$ cat src/rtl/addsub_pkg.sv
// addsub_pkg
// Shared definitions for the pipelined adder/subtractor.
//   mode_t       : 2-bit operation encoding carried on i_mode
//   mode_is_sub  : 1 when the B operand is inverted and +1 injected
//   mode_is_sat  : 1 when a signed overflow forces a saturated result
package addsub_pkg;

  typedef enum logic [1:0] {
    MODE_ADD  = 2'b00,
    MODE_SUB  = 2'b01,
    MODE_SADD = 2'b10,
    MODE_SSUB = 2'b11
  } mode_t;

  // Bit 0 of the encoding selects subtraction, bit 1 selects saturation.
  function automatic logic mode_is_sub(input logic [1:0] mode);
    return (mode == MODE_SUB) || (mode == MODE_SSUB);
  endfunction

  function automatic logic mode_is_sat(input logic [1:0] mode);
    return (mode == MODE_SADD) || (mode == MODE_SSUB);
  endfunction

endpackage

$ cat src/rtl/addsub_slice.sv
// addsub_slice
// Combinational W-bit adder slice with generate/propagate look-ahead.
// Ports:
//   a, b  : slice operands (b already conditionally inverted by the caller)
//   cin   : carry into bit 0 of the slice
//   sum   : slice sum
//   cout  : carry out of the slice MSB
//   cmsb  : carry into the slice MSB (used for signed overflow detection)
module addsub_slice
  import addsub_pkg::*;
#(
  parameter int W = 8
) (
  input  logic [W-1:0] a,
  input  logic [W-1:0] b,
  input  logic         cin,
  output logic [W-1:0] sum,
  output logic         cout,
  output logic         cmsb
);

  logic [W-1:0] g;
  logic [W-1:0] p;
  logic [W:0]   c;
  logic         acc;
  logic         run;

  // Each carry is the flat sum-of-products over all lower generate terms,
  // so no carry depends on another carry of the same slice.
  always_comb begin
    g    = a & b;
    p    = a ^ b;
    c    = '0;
    acc  = 1'b0;
    run  = 1'b1;
    c[0] = cin;
    for (int i = 0; i < W; i++) begin
      acc = 1'b0;
      run = 1'b1;
      for (int j = i; j >= 0; j--) begin
        acc = acc | (run & g[j]);
        run = run & p[j];
      end
      c[i+1] = acc | (run & cin);
    end
    sum  = p ^ c[W-1:0];
    cout = c[W];
    cmsb = c[W-1];
  end

endmodule

$ cat src/rtl/pipe_addsub.sv
// pipe_addsub
// Pipelined add/subtract unit with optional signed saturation. The sum is
// split into STAGES slices; slice k is computed in stage k and its carry is
// registered into stage k+1. Unconsumed operand slices ride down the pipe
// shifted so the next slice always sits in the low bits; finished result
// slices accumulate in a per-stage result register.
// Ports:
//   i_clk, i_rst_n     : clock (rising edge), asynchronous active-low reset
//   i_valid / o_ready  : operand handshake, transfer when both are 1
//   i_A, i_B, i_mode   : operands and operation (see addsub_pkg::mode_t)
//   o_valid / i_ready  : result handshake, transfer when both are 1
//   S                  : result (saturated in SADD/SSUB on overflow)
//   overflow, carry    : raw signed overflow, carry out of MSB
//   zero, negative     : flags of the final S
// Handshake: a transfer happens on a rising edge where valid and ready are
// both 1. A stalled result (o_valid=1, i_ready=0) freezes every stage, so
// o_ready = ~o_valid | i_ready and outputs stay stable during the stall.
module pipe_addsub
  import addsub_pkg::*;
#(
  parameter int WIDTH  = 32,
  parameter int STAGES = 4
) (
  input  logic             i_clk,
  input  logic             i_rst_n,
  input  logic             i_valid,
  output logic             o_ready,
  input  logic [WIDTH-1:0] i_A,
  input  logic [WIDTH-1:0] i_B,
  input  logic [1:0]       i_mode,
  output logic             o_valid,
  input  logic             i_ready,
  output logic [WIDTH-1:0] S,
  output logic             overflow,
  output logic             carry,
  output logic             zero,
  output logic             negative
);

  generate
    if (STAGES < 1 || (WIDTH % STAGES) != 0) begin : g_bad_cfg
      $error("pipe_addsub: WIDTH must be a multiple of STAGES and STAGES >= 1");
    end
  endgenerate

  localparam int SW = WIDTH / STAGES;
  localparam int L  = STAGES - 1;
  localparam logic [WIDTH-1:0] MIN_NEG = WIDTH'(1) << (WIDTH - 1);
  localparam logic [WIDTH-1:0] MAX_POS = ~MIN_NEG;

  // Stage registers
  logic             v_q   [STAGES];
  logic [WIDTH-1:0] a_q   [STAGES];
  logic [WIDTH-1:0] b_q   [STAGES];
  logic [WIDTH-1:0] r_q   [STAGES];
  logic             c_q   [STAGES];
  logic             ov_q  [STAGES];
  logic             sat_q [STAGES];
  logic             sgn_q [STAGES];

  // Stage inputs (stage 0 from ports, stage k from register k-1)
  logic             v_in   [STAGES];
  logic [WIDTH-1:0] a_in   [STAGES];
  logic [WIDTH-1:0] b_in   [STAGES];
  logic [WIDTH-1:0] r_in   [STAGES];
  logic             c_in   [STAGES];
  logic             sat_in [STAGES];
  logic             sgn_in [STAGES];
  logic [WIDTH-1:0] r_nx   [STAGES];

  // Slice outputs
  logic [SW-1:0]    sum_w  [STAGES];
  logic             cout_w [STAGES];
  logic             cmsb_w [STAGES];

  logic             sub;
  logic             advance;
  logic [WIDTH-1:0] s_fin;

  assign sub     = mode_is_sub(i_mode);
  assign advance = o_ready;

  always_comb begin
    v_in[0]   = i_valid;
    a_in[0]   = i_A;
    b_in[0]   = i_B ^ {WIDTH{sub}};
    r_in[0]   = '0;
    c_in[0]   = sub;
    sat_in[0] = mode_is_sat(i_mode);
    sgn_in[0] = i_A[WIDTH-1];
    for (int k = 1; k < STAGES; k++) begin
      v_in[k]   = v_q[k-1];
      a_in[k]   = a_q[k-1];
      b_in[k]   = b_q[k-1];
      r_in[k]   = r_q[k-1];
      c_in[k]   = c_q[k-1];
      sat_in[k] = sat_q[k-1];
      sgn_in[k] = sgn_q[k-1];
    end
    // Slice k of r_in is still zero, so OR-ing in the new slice is exact.
    for (int k = 0; k < STAGES; k++) begin
      r_nx[k] = r_in[k] | (WIDTH'(sum_w[k]) << (k * SW));
    end
  end

  generate
    for (genvar k = 0; k < STAGES; k++) begin : g_stage
      addsub_slice #(.W(SW)) u_slice (
        .a    (a_in[k][SW-1:0]),
        .b    (b_in[k][SW-1:0]),
        .cin  (c_in[k]),
        .sum  (sum_w[k]),
        .cout (cout_w[k]),
        .cmsb (cmsb_w[k])
      );
    end
  endgenerate

  always_ff @(posedge i_clk or negedge i_rst_n) begin
    if (!i_rst_n) begin
      for (int k = 0; k < STAGES; k++) begin
        v_q[k]   <= 1'b0;
        a_q[k]   <= '0;
        b_q[k]   <= '0;
        r_q[k]   <= '0;
        c_q[k]   <= 1'b0;
        ov_q[k]  <= 1'b0;
        sat_q[k] <= 1'b0;
        sgn_q[k] <= 1'b0;
      end
    end else if (advance) begin
      for (int k = 0; k < STAGES; k++) begin
        v_q[k]   <= v_in[k];
        a_q[k]   <= a_in[k] >> SW;
        b_q[k]   <= b_in[k] >> SW;
        r_q[k]   <= r_nx[k];
        c_q[k]   <= cout_w[k];
        // Only the last slice's value survives; earlier ones are overwritten.
        ov_q[k]  <= cout_w[k] ^ cmsb_w[k];
        sat_q[k] <= sat_in[k];
        sgn_q[k] <= sgn_in[k];
      end
    end
  end

  // Final stage: saturation and flags. Outputs read zero while no result
  // is present, which also gives the all-zero reset view.
  assign s_fin    = (sat_q[L] && ov_q[L]) ? (sgn_q[L] ? MIN_NEG : MAX_POS) : r_q[L];
  assign o_valid  = v_q[L];
  assign o_ready  = ~o_valid | i_ready;
  assign S        = o_valid ? s_fin : '0;
  assign overflow = o_valid & ov_q[L];
  assign carry    = o_valid & c_q[L];
  assign zero     = o_valid & (s_fin == '0);
  assign negative = o_valid & s_fin[WIDTH-1];

endmodule

$ cat config.mk
export PLATFORM = ihp-sg13g2
export DESIGN_NAME = pipe_addsub
export DESIGN_NICKNAME = d
export VERILOG_FILES = /design/src/rtl/addsub_pkg.sv /design/src/rtl/addsub_slice.sv /design/src/rtl/pipe_addsub.sv
export SDC_FILE = /design/constraint.sdc
export NUM_CORES = 1
export LEC_CHECK = 0
export ABC_AREA = 1
export BUFFER_PORTS_ARGS = -buffer_cell sg13g2_buf_2
export CAP_MARGIN = 0
export CORE_MARGIN = 22
export CORE_UTILIZATION = 55
export DETAILED_ROUTE_END_ITERATION = 10
export PLACE_DENSITY = 0.85
export SYNTH_ARGS = -nofsm -noshare
export SYNTH_HDL_FRONTEND = slang
export SYNTH_SLANG_ARGS = --single-unit
$ cat constraint.sdc
create_clock -name i_clk -period 2.6 [get_ports i_clk]
set_input_delay 0.39 -clock i_clk [delete_from_list [all_inputs] [get_ports i_clk]]
set_output_delay 0.39 -clock i_clk [all_outputs]
set_load 0.005 [all_outputs]
Word-level counts from Yosys, hierarchy flattened
Index checks and enable logic that the tools add are counted.
{ "totals": {"in_bits": 70, "out_inout_bits": 38, "wordCells": 460, "register_bits": 217} }
{ "op_classes": {"eq_ne": 3, "bitwise": 423, "n_reduce_logical": 4, "muxes": 3} }
{ "ops": {"columns": ["op", "n"], "rows": [
  ["$and 1x1->1", 260],
  ["$or 1x1->1", 145],
  ["$mux 32", 3],
  ["$xor 8x8->8", 8],
  ["$and 8x8->8", 4],
  ["$logic_not 32->1", 1],
  ["$or 32x24->32", 1],
  ["$or 32x32->32", 1],
  ["$xor 32x32->32", 1],
  ["$or 8x16->16", 1],
  ["$eq 2x2->1 const B", 2],
  ["$eq 2x1->1 const B", 1],
  ["$logic_or 1x1->1", 2],
  ["$logic_and 1x1->1", 1],
  ["$not 1->1", 1],
  ["$xor 1x1->1", 1]
]} }

Depth between registers and ports, before layout
Gate-level depths: netlist (run 1).
{ "depth": {"word_depth": 13, "ltp_mapped": 16, "ltp_nobuf": 15} }

Modules after synthesis
Synthesis (run 1) repeated with hierarchy kept, for this count alone.
{ "hier_totals": {"cells_unflattened": 887, "hier_area_um2": 16973.7} }
{ "by_module_without_submodules": {"columns": ["module", "area_each_um2", "n_inst", "cells_each", "seq_area_each_um2"], "rows": [
  ["pipe_addsub", 14774.7, 1, 627, 9307.9],
  ["addsub_slice", 549.8, 4, 65, 0.0]
]} }

Worst setup path after synthesis (run 1)
No wires, ideal clock.
{ "synth_timing": {"kind": "input-to-reg", "start": "in i_mode[0]", "end": "reg r_q, in the netlist r_in[71]", "t_required_ps": 2481, "cell_stages": 15, "arrival_time_ps": 1325, "setup_slack_ps": 1156, "n_path_buf": 1, "setup_time_ps": 119, "path_cell_list": "buf_8 -> xnor2_1 -> xor2_1 -> o21ai_1 -> nand2_2 -> nand2_2 -> nand2_2 -> nand2_2 -> nand2_2 -> nand2_2 -> nand2_2 -> nand2_2 -> nand2_1 -> nand3_1 -> nand2_1"} }
{ "synth_between": {"elab_chain_len": 13, "word_cells_on_any_way": 27, "cone_classes": "eq/ne (2); bitwise (24); reduce/logical (1)"} }
{ "synth_rtl": {"columns": ["item", "line", "source"], "rows": [
  ["from (decl)", "pipe_addsub.sv:30", "input logic [1:0] i_mode,"],
  ["$eq 2x1->1 / $eq 2x2->1 (equally long branches)", "addsub_pkg.sv:17", "return (mode == MODE_SUB) || (mode == MODE_SSUB);"],
  ["$logic_or 1x1->1 (*)", "addsub_pkg.sv:17", null],
  ["$xor 32x32->32", "pipe_addsub.sv:86", "b_in[0] = i_B ^ {WIDTH{sub}};"],
  ["$xor 8x8->8 / $and 8x8->8 (equally long branches)", "addsub_slice.sv:32, addsub_slice.sv:31", null],
  ["$and 1x1->1, on equally long branches", "addsub_slice.sv:41, addsub_slice.sv:42", null],
  ["$or 1x1->1 (tied with other cells) (5 in series)", "addsub_slice.sv:41", "acc = acc | (run & g[j]);"],
  ["$or 1x1->1 / $and 1x1->1 (equally long branches)", "addsub_slice.sv:41, addsub_slice.sv:44", null],
  ["$or 1x1->1", "addsub_slice.sv:44", "c[i+1] = acc | (run & cin);"],
  ["$xor 8x8->8 (*)", "addsub_slice.sv:46", "sum = p ^ c[W-1:0];"],
  ["to (signal, indexed assignment)", "pipe_addsub.sv:136", "r_q[k] <= r_nx[k];"],
  ["to (decl)", "pipe_addsub.sv:55", "logic [WIDTH-1:0] r_q [STAGES];"]
]} }
Every way passes the cells marked *; elsewhere a longest branch is shown, timed or not.
A chain may end at the register's enable or synchronous reset.

Worst setup path after layout (run 1)
{ "layout_timing": {"start": "reg ov_q[0] (netlist bit)", "end": "out zero"} }
{ "layout_between": {"elab_chain_len": 4} }
{ "layout_rtl": {"columns": ["item", "line", "source"], "rows": [
  ["from (decl)", "pipe_addsub.sv:57", "logic ov_q [STAGES];"],
  ["from (signal, indexed assignment)", "pipe_addsub.sv:139", "ov_q[k] <= cout_w[k] ^ cmsb_w[k];"],
  ["$logic_and 1x1->1", "pipe_addsub.sv:148", "assign s_fin = (sat_q[L] && ov_q[L]) ? (sgn_q[L] ? MIN_NEG : MAX_POS) : r_q[L];"],
  ["$mux 32", "pipe_addsub.sv:148", null],
  ["$logic_not 32->1", "pipe_addsub.sv:154", "assign zero = o_valid & (s_fin == '0);"],
  ["$and 1x1->1", "pipe_addsub.sv:154", null],
  ["to (decl)", "pipe_addsub.sv:36", "output logic zero,"]
]} }
Every way passes these cells.

==> impl_metrics.py, run 1 <==
metrics = {
    "power": {
        "ir_drop_mv": 13.5,
        "pwr_density_cell_nw_per_um2": 616,
        "power.leakage_nw": 783,
    },
    "timing": {
        "worst_slack_ps": 499,
        "drv_slew": 0,
        "min_period_over_period_pct": 80.8,
        "finalSetupViolations": 0,
        "tightest_slew_ps": 339,
        "fmax_ghz": 0.476,
        "min_period_ps": 2100,
        "skew_ps": 5.74,
        "fin_setup_tns_ps": 0,
        "rsz0062_at_grt": "no",
        "drv_fanout": 1,
        "maxSlewHeadroom_pct": 86.5,
        "hold_viol_final": 0,
    },
    "yosys": {
        "synth_nets": 969,
        "syn_area_um2": 16200,
        "netlist_instances": 899,
        "synth_top_area_share_pct": 57.4,
        "ys_top_cells_by_area": "dfrbpq_1 (57%), mux2_1 (9.6%), a21oi_1 (6.2%), nand2_1 (6.1%), nor2_1 (4.3%)",
        "synth_cell_types": 25,
        "synth_largest_area_cell": "dfrbpq_1",
        "yosys_warnings": 1,
        "synth.avg_cell_area_um2": 18.1,
        "synth-seq-cells": 190,
        "seq_area_frac_synth_pct": 57.4,
    },
    "clock_tree": {
        "root_buffer": "buf_8",
        "cts_buffer_depth": 3,
        "numCtsBuffers": 49,
        "cts_sinks": 190,
        "post-cts-setup-buffers": 0,
        "post_cts_resized": 0,
        "clock_latency_ps": 370,
        "tritoncts": "done",
        "hold_buffers": 0,
        "path_clk_slew_ps": 30,
        "cts_max_level": 5,
    },
    "floorplan": {
        "die_h_um": 216,
        "core_um2": 29100,
        "die-area_um2": 46600,
        "ioPinCount": 108,
        "die_x_um": 216,
        "rows": 45,
        "nWellTaps": 0,
        "initial_core_util_pct": 55.7,
    },
    "place": {
        "place_ws_ps": 727,
        "dp_hpwl_um": 21000,
        "detailed_place.area_um2": 17500,
        "gp_congestion": 0.517,
        "portBuffers": 107,
    },
    "critical_path": {
        "reg2reg_depth": 7,
        "r2r_end": "b_in[38]",
        "end_kind": "output pin",
        "crit_type": "reg -> out",
        "endpoint": "zero",
        "start_kind": "flop",
        "worstPathCellList": "nand2_1, buf_1, buf_1, nand2_1, nand4_1, or3_1, nor4_1, buf_2",
        "crit_fanout": 8,
        "worstPathRequired_ps": 2210,
        "critPathMaxStageDelay_ps": 190,
        "slowest_stage": "dfrbpq_1",
        "r2r_slack_ps": 920,
        "arrival_ps": 1710,
        "crit_start": "ov_q[0]",
        "r2r-start": "o_valid",
    },
    "global_routing": {
        "gr-usage-metal3_pct": 12.7,
        "grtUsagemetal4_pct": 0.165,
        "use_metal2_pct": 20.8,
        "grt_max_degree": 17,
        "antenna_found_initial": 0,
        "grt_overflow_total": 0,
        "grt.total_usage_pct": 8.18,
        "grt_pass1_vias": 6923,
        "grt_pass1_wl_um": 44200,
        "busiest_layer": "Metal2",
    },
    "route": {
        "wl_metal2_um": 15100,
        "wl_per_cell_um": 25.2,
        "drt_iter0_markers": 294,
        "route.metal3.wl_um": 12100,
        "dr.pass1.iters": 4,
        "route.detailed.drc": 0,
        "ant_nets": 0,
        "drt_wl_total_um": 27800,
        "via_per_inst": 5.88,
        "vias": 6495,
        "wl_metal4_um": 605,
    },
    "final_layout": {
        "utilization_pct": 65.3,
        "final_nets": 1175,
        "antenna_cells": 0,
        "final_cell_area_um2": 19000,
        "drive_gt1_share_pct": 16.3,
        "area_growth_pct": 17.2,
    },
    "status": {
        "violations": "max-fanout violations",
        "status": "finished with violations",
    },
    "run": {
        "maxCapViolCount": 0,
    },
    "worst_hold_path": {
        "hold_class": "in -> reg",
    },
}
registers in the layout, indices dropped and copies added (netlist names), 3 cells and up:
name,cells
a_in,45
b_in,48
c_in,3
r_in,48
r_q,32
sat_in,3
sgn_in,3
v_in,3
layer usage:
metal / vias up / share of wire (%)
Metal1: 3514 / -
Metal2: 2896 / 54
Metal3: 85 / 43
Metal4: 0 / 2.2
Metal5: - / 0
critical path, delay by kind of cell (launching register included):
kind	cells	cell delay [ps]
flops	1	190
simple gates	5	700
buf+inv	3	450
metrics by stage:
stage | cells | total power [mW] | hold WS [ps]
finish | 1105 | 11.7 | 196
global route | 1105 | 12.3 | 171
CTS | 1105 | 11.8 | 171
detailed placement | 1054 | 9.02 | 283
global placement | 1054 | 8.87 | 279
floorplan | 899 | 8.02 | 266
cell usage after synthesis:
master / number
nand4_1: 6
nor2b_1: 8
nand2_2: 20
a21oi_1: 111
or3_1: 1
nand2b_2: 1
or2_1: 2
nor4_1: 1
buf_8: 1
nand2_1: 137
buf_4: 3
xor2_1: 19
xnor2_1: 38
inv_1: 55
nor2_2: 1
o21ai_1: 39
buf_1: 44
nand2b_1: 7
nor2_1: 96
mux2_1: 86
a21o_1: 1
and2_1: 1
dfrbpq_1: 190
a21oi_2: 1
nand3_1: 30
cell type report:
type	instances	area [um2]
flip-flops and latches	190	9310
inverters	55	299
fillers	1352	10100
multi-input cells	606	6230
clock inverters	2	10.9
clock buffers	49	1500
repair buffers	203	1670
how the worst min path moves through the flow:
stage | startpoint | endpoint | slack [ps] | cells after the start
2_1_floorplan | v_in[0] | o_valid | 270 | 2
3_3_place_gp | a_in[40] | a_in[40] | 280 | 2
3_5_place_dp | a_in[44] | a_in[44] | 280 | 2
4_1_cts | i_A[29] | a_in[85] | 170 | 3
5_1_grt | i_A[29] | a_in[85] | 170 | 3
6_report | i_A[29] | a_in[85] | 200 | 3
power by group:
part,total [mW],internal (mW),switching [mW]
sequential,6.16,5.64,0.512
clock,2.68,1.83,0.858
combinational,2.89,1.37,1.51
total,11.7,8.84,2.88
layout by cell type (no fill, tap or decap):
cell type and instances:
dfrbpq_1 190, buf_1 95, a21o_1 1, buf_16 16
nor2b_1 8, buf_8 33, nand2b_2 1, nand2b_1 7
a21oi_1 111, o21ai_1 39, nand2_1 137, nand2_2 20
nand3_1 30, a21oi_2 1, nor4_1 1, xor2_1 19
inv_1 57, nand4_1 6, nor2_2 1, buf_2 108
or3_1 1, xnor2_1 38, or2_1 2, mux2_1 86
nor2_1 96, and2_1 1
cell families (layout without fill, tap and decap cells):
group                  Yosys count  in the layout  synth area share [%]
multiplexers                    86             86                  9.62
AND/OR/NAND/NOR                311            311                  15.1
buffers and inverters          103            309                  4.23
flip-flops                     190            190                  57.4
AO/OA/AOI/OAI                  152            152                  8.55
XOR/XNOR                        57             57                  5.10
Power figures use the tool's default switching activity.
==> run 2, diff against run 1 <==
--- a/config.mk
+++ b/config.mk
@@ -9,9 +9,9 @@
 export BUFFER_PORTS_ARGS = -buffer_cell sg13g2_buf_2
 export CAP_MARGIN = 0
 export CORE_MARGIN = 22
-export CORE_UTILIZATION = 55
+export CORE_UTILIZATION = 52
 export DETAILED_ROUTE_END_ITERATION = 10
-export PLACE_DENSITY = 0.85
+export PLACE_DENSITY = 0.84
 export SYNTH_ARGS = -nofsm -noshare
 export SYNTH_HDL_FRONTEND = slang
 export SYNTH_SLANG_ARGS = --single-unit
==> constraint.sdc (replaced) <==
create_clock -name i_clk -period 1.8 [get_ports i_clk]
set_input_delay 0.27 -clock i_clk [delete_from_list [all_inputs] [get_ports i_clk]]
set_output_delay 0.27 -clock i_clk [all_outputs]
set_load 0.005 [all_outputs]
==> run 2 against run 1 <==
  * The run still ends with max-fanout violations unresolved
  * Critical endpoint unchanged
  * Flip-flop and latch count is the same
  * Register-to-register slack lost 500 ps
  * Worst setup slack lost 390 ps
  * Die area grew 4.6%
  * Largest power group unchanged
  * Routed wire length grew 1.2%
  * Critical path type unchanged
  * Worst hold slack lost 120 ps
  * Sequential power grew 44%
  * Combinational power grew 49%
==> impl_metrics.py, run 2 (synthesized netlist as in run 1, its figures left out) <==
metrics = {
    "status": {
        "status": "finished with violations",
        "violations": "max-fanout violations",
    },
    "final_layout": {
        "fillCellCount": 1443,
        "final_cells": 1125,
        "area_growth_pct": 19.1,
        "antenna_cells": 0,
        "drive_gt1_share_pct": 19.3,
        "final_nets": 1195,
        "mostFrequentLayoutCells": "dfrbpq_1 (188), nand2_1 (136), buf_2 (128), a21oi_1 (109), nor2_1 (95)",
        "layout_commonest_cell": "dfrbpq_1",
    },
    "critical_path": {
        "crit_family": "simple AND/OR/NAND/NOR gates",
        "worstPathCellList": "nand2_2, buf_2, buf_8, buf_4, o21ai_1, nand4_1, nor4_2, buf_2",
        "crit_top_cell": "buf_2",
        "critPathMaxStageDelay_ps": 190,
        "end_kind": "output pin",
        "arrival_ps": 1430,
        "slowest_stage": "dfrbpq_2",
        "crit_fanout": 6,
        "worstPathRequired_ps": 1530,
        "cp_num_buf_inv": 4,
        "start_kind": "flop",
        "crit_type": "reg -> out",
    },
    "floorplan": {
        "die_h_um": 221,
        "die-area_um2": 48700,
        "rows": 46,
        "die_x_um": 221,
        "initial_core_util_pct": 53.0,
        "core_um2": 30600,
        "nWellTaps": 0,
        "ioPinCount": 108,
    },
    "power": {
        "ir_drop_mv": 19.7,
        "p_total_mw": 17.1,
        "pwr_density_cell_nw_per_um2": 887,
        "power.leakage_nw": 859,
    },
    "clock_tree": {
        "path_clk_slew_ps": 30,
        "root_buffer": "buf_8",
        "tritoncts": "done",
        "hold_buffers": 0,
        "cts_max_level": 5,
        "numCtsBuffers": 49,
        "cts_sinks": 190,
        "clock_latency_ps": 370,
        "cts_buffer_depth": 3,
    },
    "global_routing": {
        "grt.total_usage_pct": 7.71,
        "grt_pass1_vias": 6833,
        "grt_pass1_wl_um": 43900,
        "grt_overflow_total": 0,
        "grt_max_degree": 17,
        "antenna_found_initial": 0,
    },
    "timing": {
        "fin_setup_tns_ps": 0,
        "min_period_over_period_pct": 94.2,
        "maxSlewHeadroom_pct": 88.7,
        "drv_fanout": 1,
        "rsz0062_at_grt": "no",
        "hold_viol_final": 0,
        "min_period_ps": 1700,
        "fmax_ghz": 0.590,
        "tightest_slew_ps": 284,
        "finalSetupViolations": 0,
        "skew_ps": 9.49,
        "drv_slew": 0,
        "fin_hold_ws_ps": 75.0,
    },
    "route": {
        "drt_iter0_markers": 323,
        "dr.pass1.iters": 4,
        "wl_per_cell_um": 25.1,
        "drt_wl_total_um": 28200,
        "via_per_inst": 5.86,
        "vias": 6588,
        "ant_nets": 0,
        "route.detailed.drc": 0,
    },
    "place": {
        "portBuffers": 107,
        "placed_cells": 1068,
        "gp_congestion": 0.518,
        "dp_hpwl_um": 21000,
    },
    "worst_hold_path": {
        "hold_class": "in -> reg",
    },
    "run": {
        "maxCapViolCount": 0,
    },
}
## run 2: cell types whose count changed in the layout (fill, tap and decap cells not counted), sizes merged
cell | before | now
buf | 252 | 272
## run 2: area by class of cell
| type | instances | area [um2] | area share [%] |
|---|---|---|---|
| repair buffers | 223 | 1930 | 9.97 |
| inverters | 55 | 303 | 1.57 |
| flip-flops and latches | 190 | 9310 | 48.2 |
| clock buffers | 49 | 1500 | 7.79 |
| clock inverters | 2 | 10.9 | 0.0563 |
| multi-input cells | 606 | 6260 | 32.4 |
## run 2: path summary, 6_finish.rpt
check,start,end,slack (ps),depth (start not counted)
worst max-delay path,sat_q[0],zero,100,8
worst max register to register,a_in[0],ov_q[0],420,13
min in group asynchronous,i_rst_n,b_in[87],290,2
worst min-delay path,i_A[17],a_in[73],80,3
max in group asynchronous,i_rst_n,b_in[45],1020,4
worst min register to register,a_in[44],a_in[44],290,2
## run 2: metal layers
| metal | global-route usage [%] | up-vias | wire length (um) |
|---|---|---|---|
| Metal1 | - | 3556 | - |
| Metal2 | 19.4 | 2960 | 15700 |
| Metal3 | 12.2 | 70 | 12200 |
| Metal4 | 0.0275 | 2 | 273 |
| Metal5 | 0 | - | 10 |
## run 2: worst register-to-register path, delay by kind of cell (launching register included)
kind	cells	stage delay, ps
simple gates	13	1090
flops	1	190
## run 2: per-stage QoR
stage          utilization (%)  instance area, um2  setup slack, ps
2_1_floorplan                -               16200              476
3_3_place_gp              57.7               17700              306
3_5_place_dp              57.7               17700              223
4_1_cts                   62.7               19200             17.2
5_1_grt                   63.1               19300             4.24
6_report                  63.1               19300              105
## run 2: power by group
part,switching [mW],internal (mW)
Combinational,2.19,2.11
Clock,1.29,2.64
Sequential,0.737,8.16
Total,4.22,12.9
## run 2: what timing repair did
| item | CTS | global route |
|---|---|---|
| pin swaps | 1 | 6 |
| endpoints found under the setup margin | 16 | 27 |
| setup buffers | 0 | 6 |
| gates resized for setup | 5 | 21 |
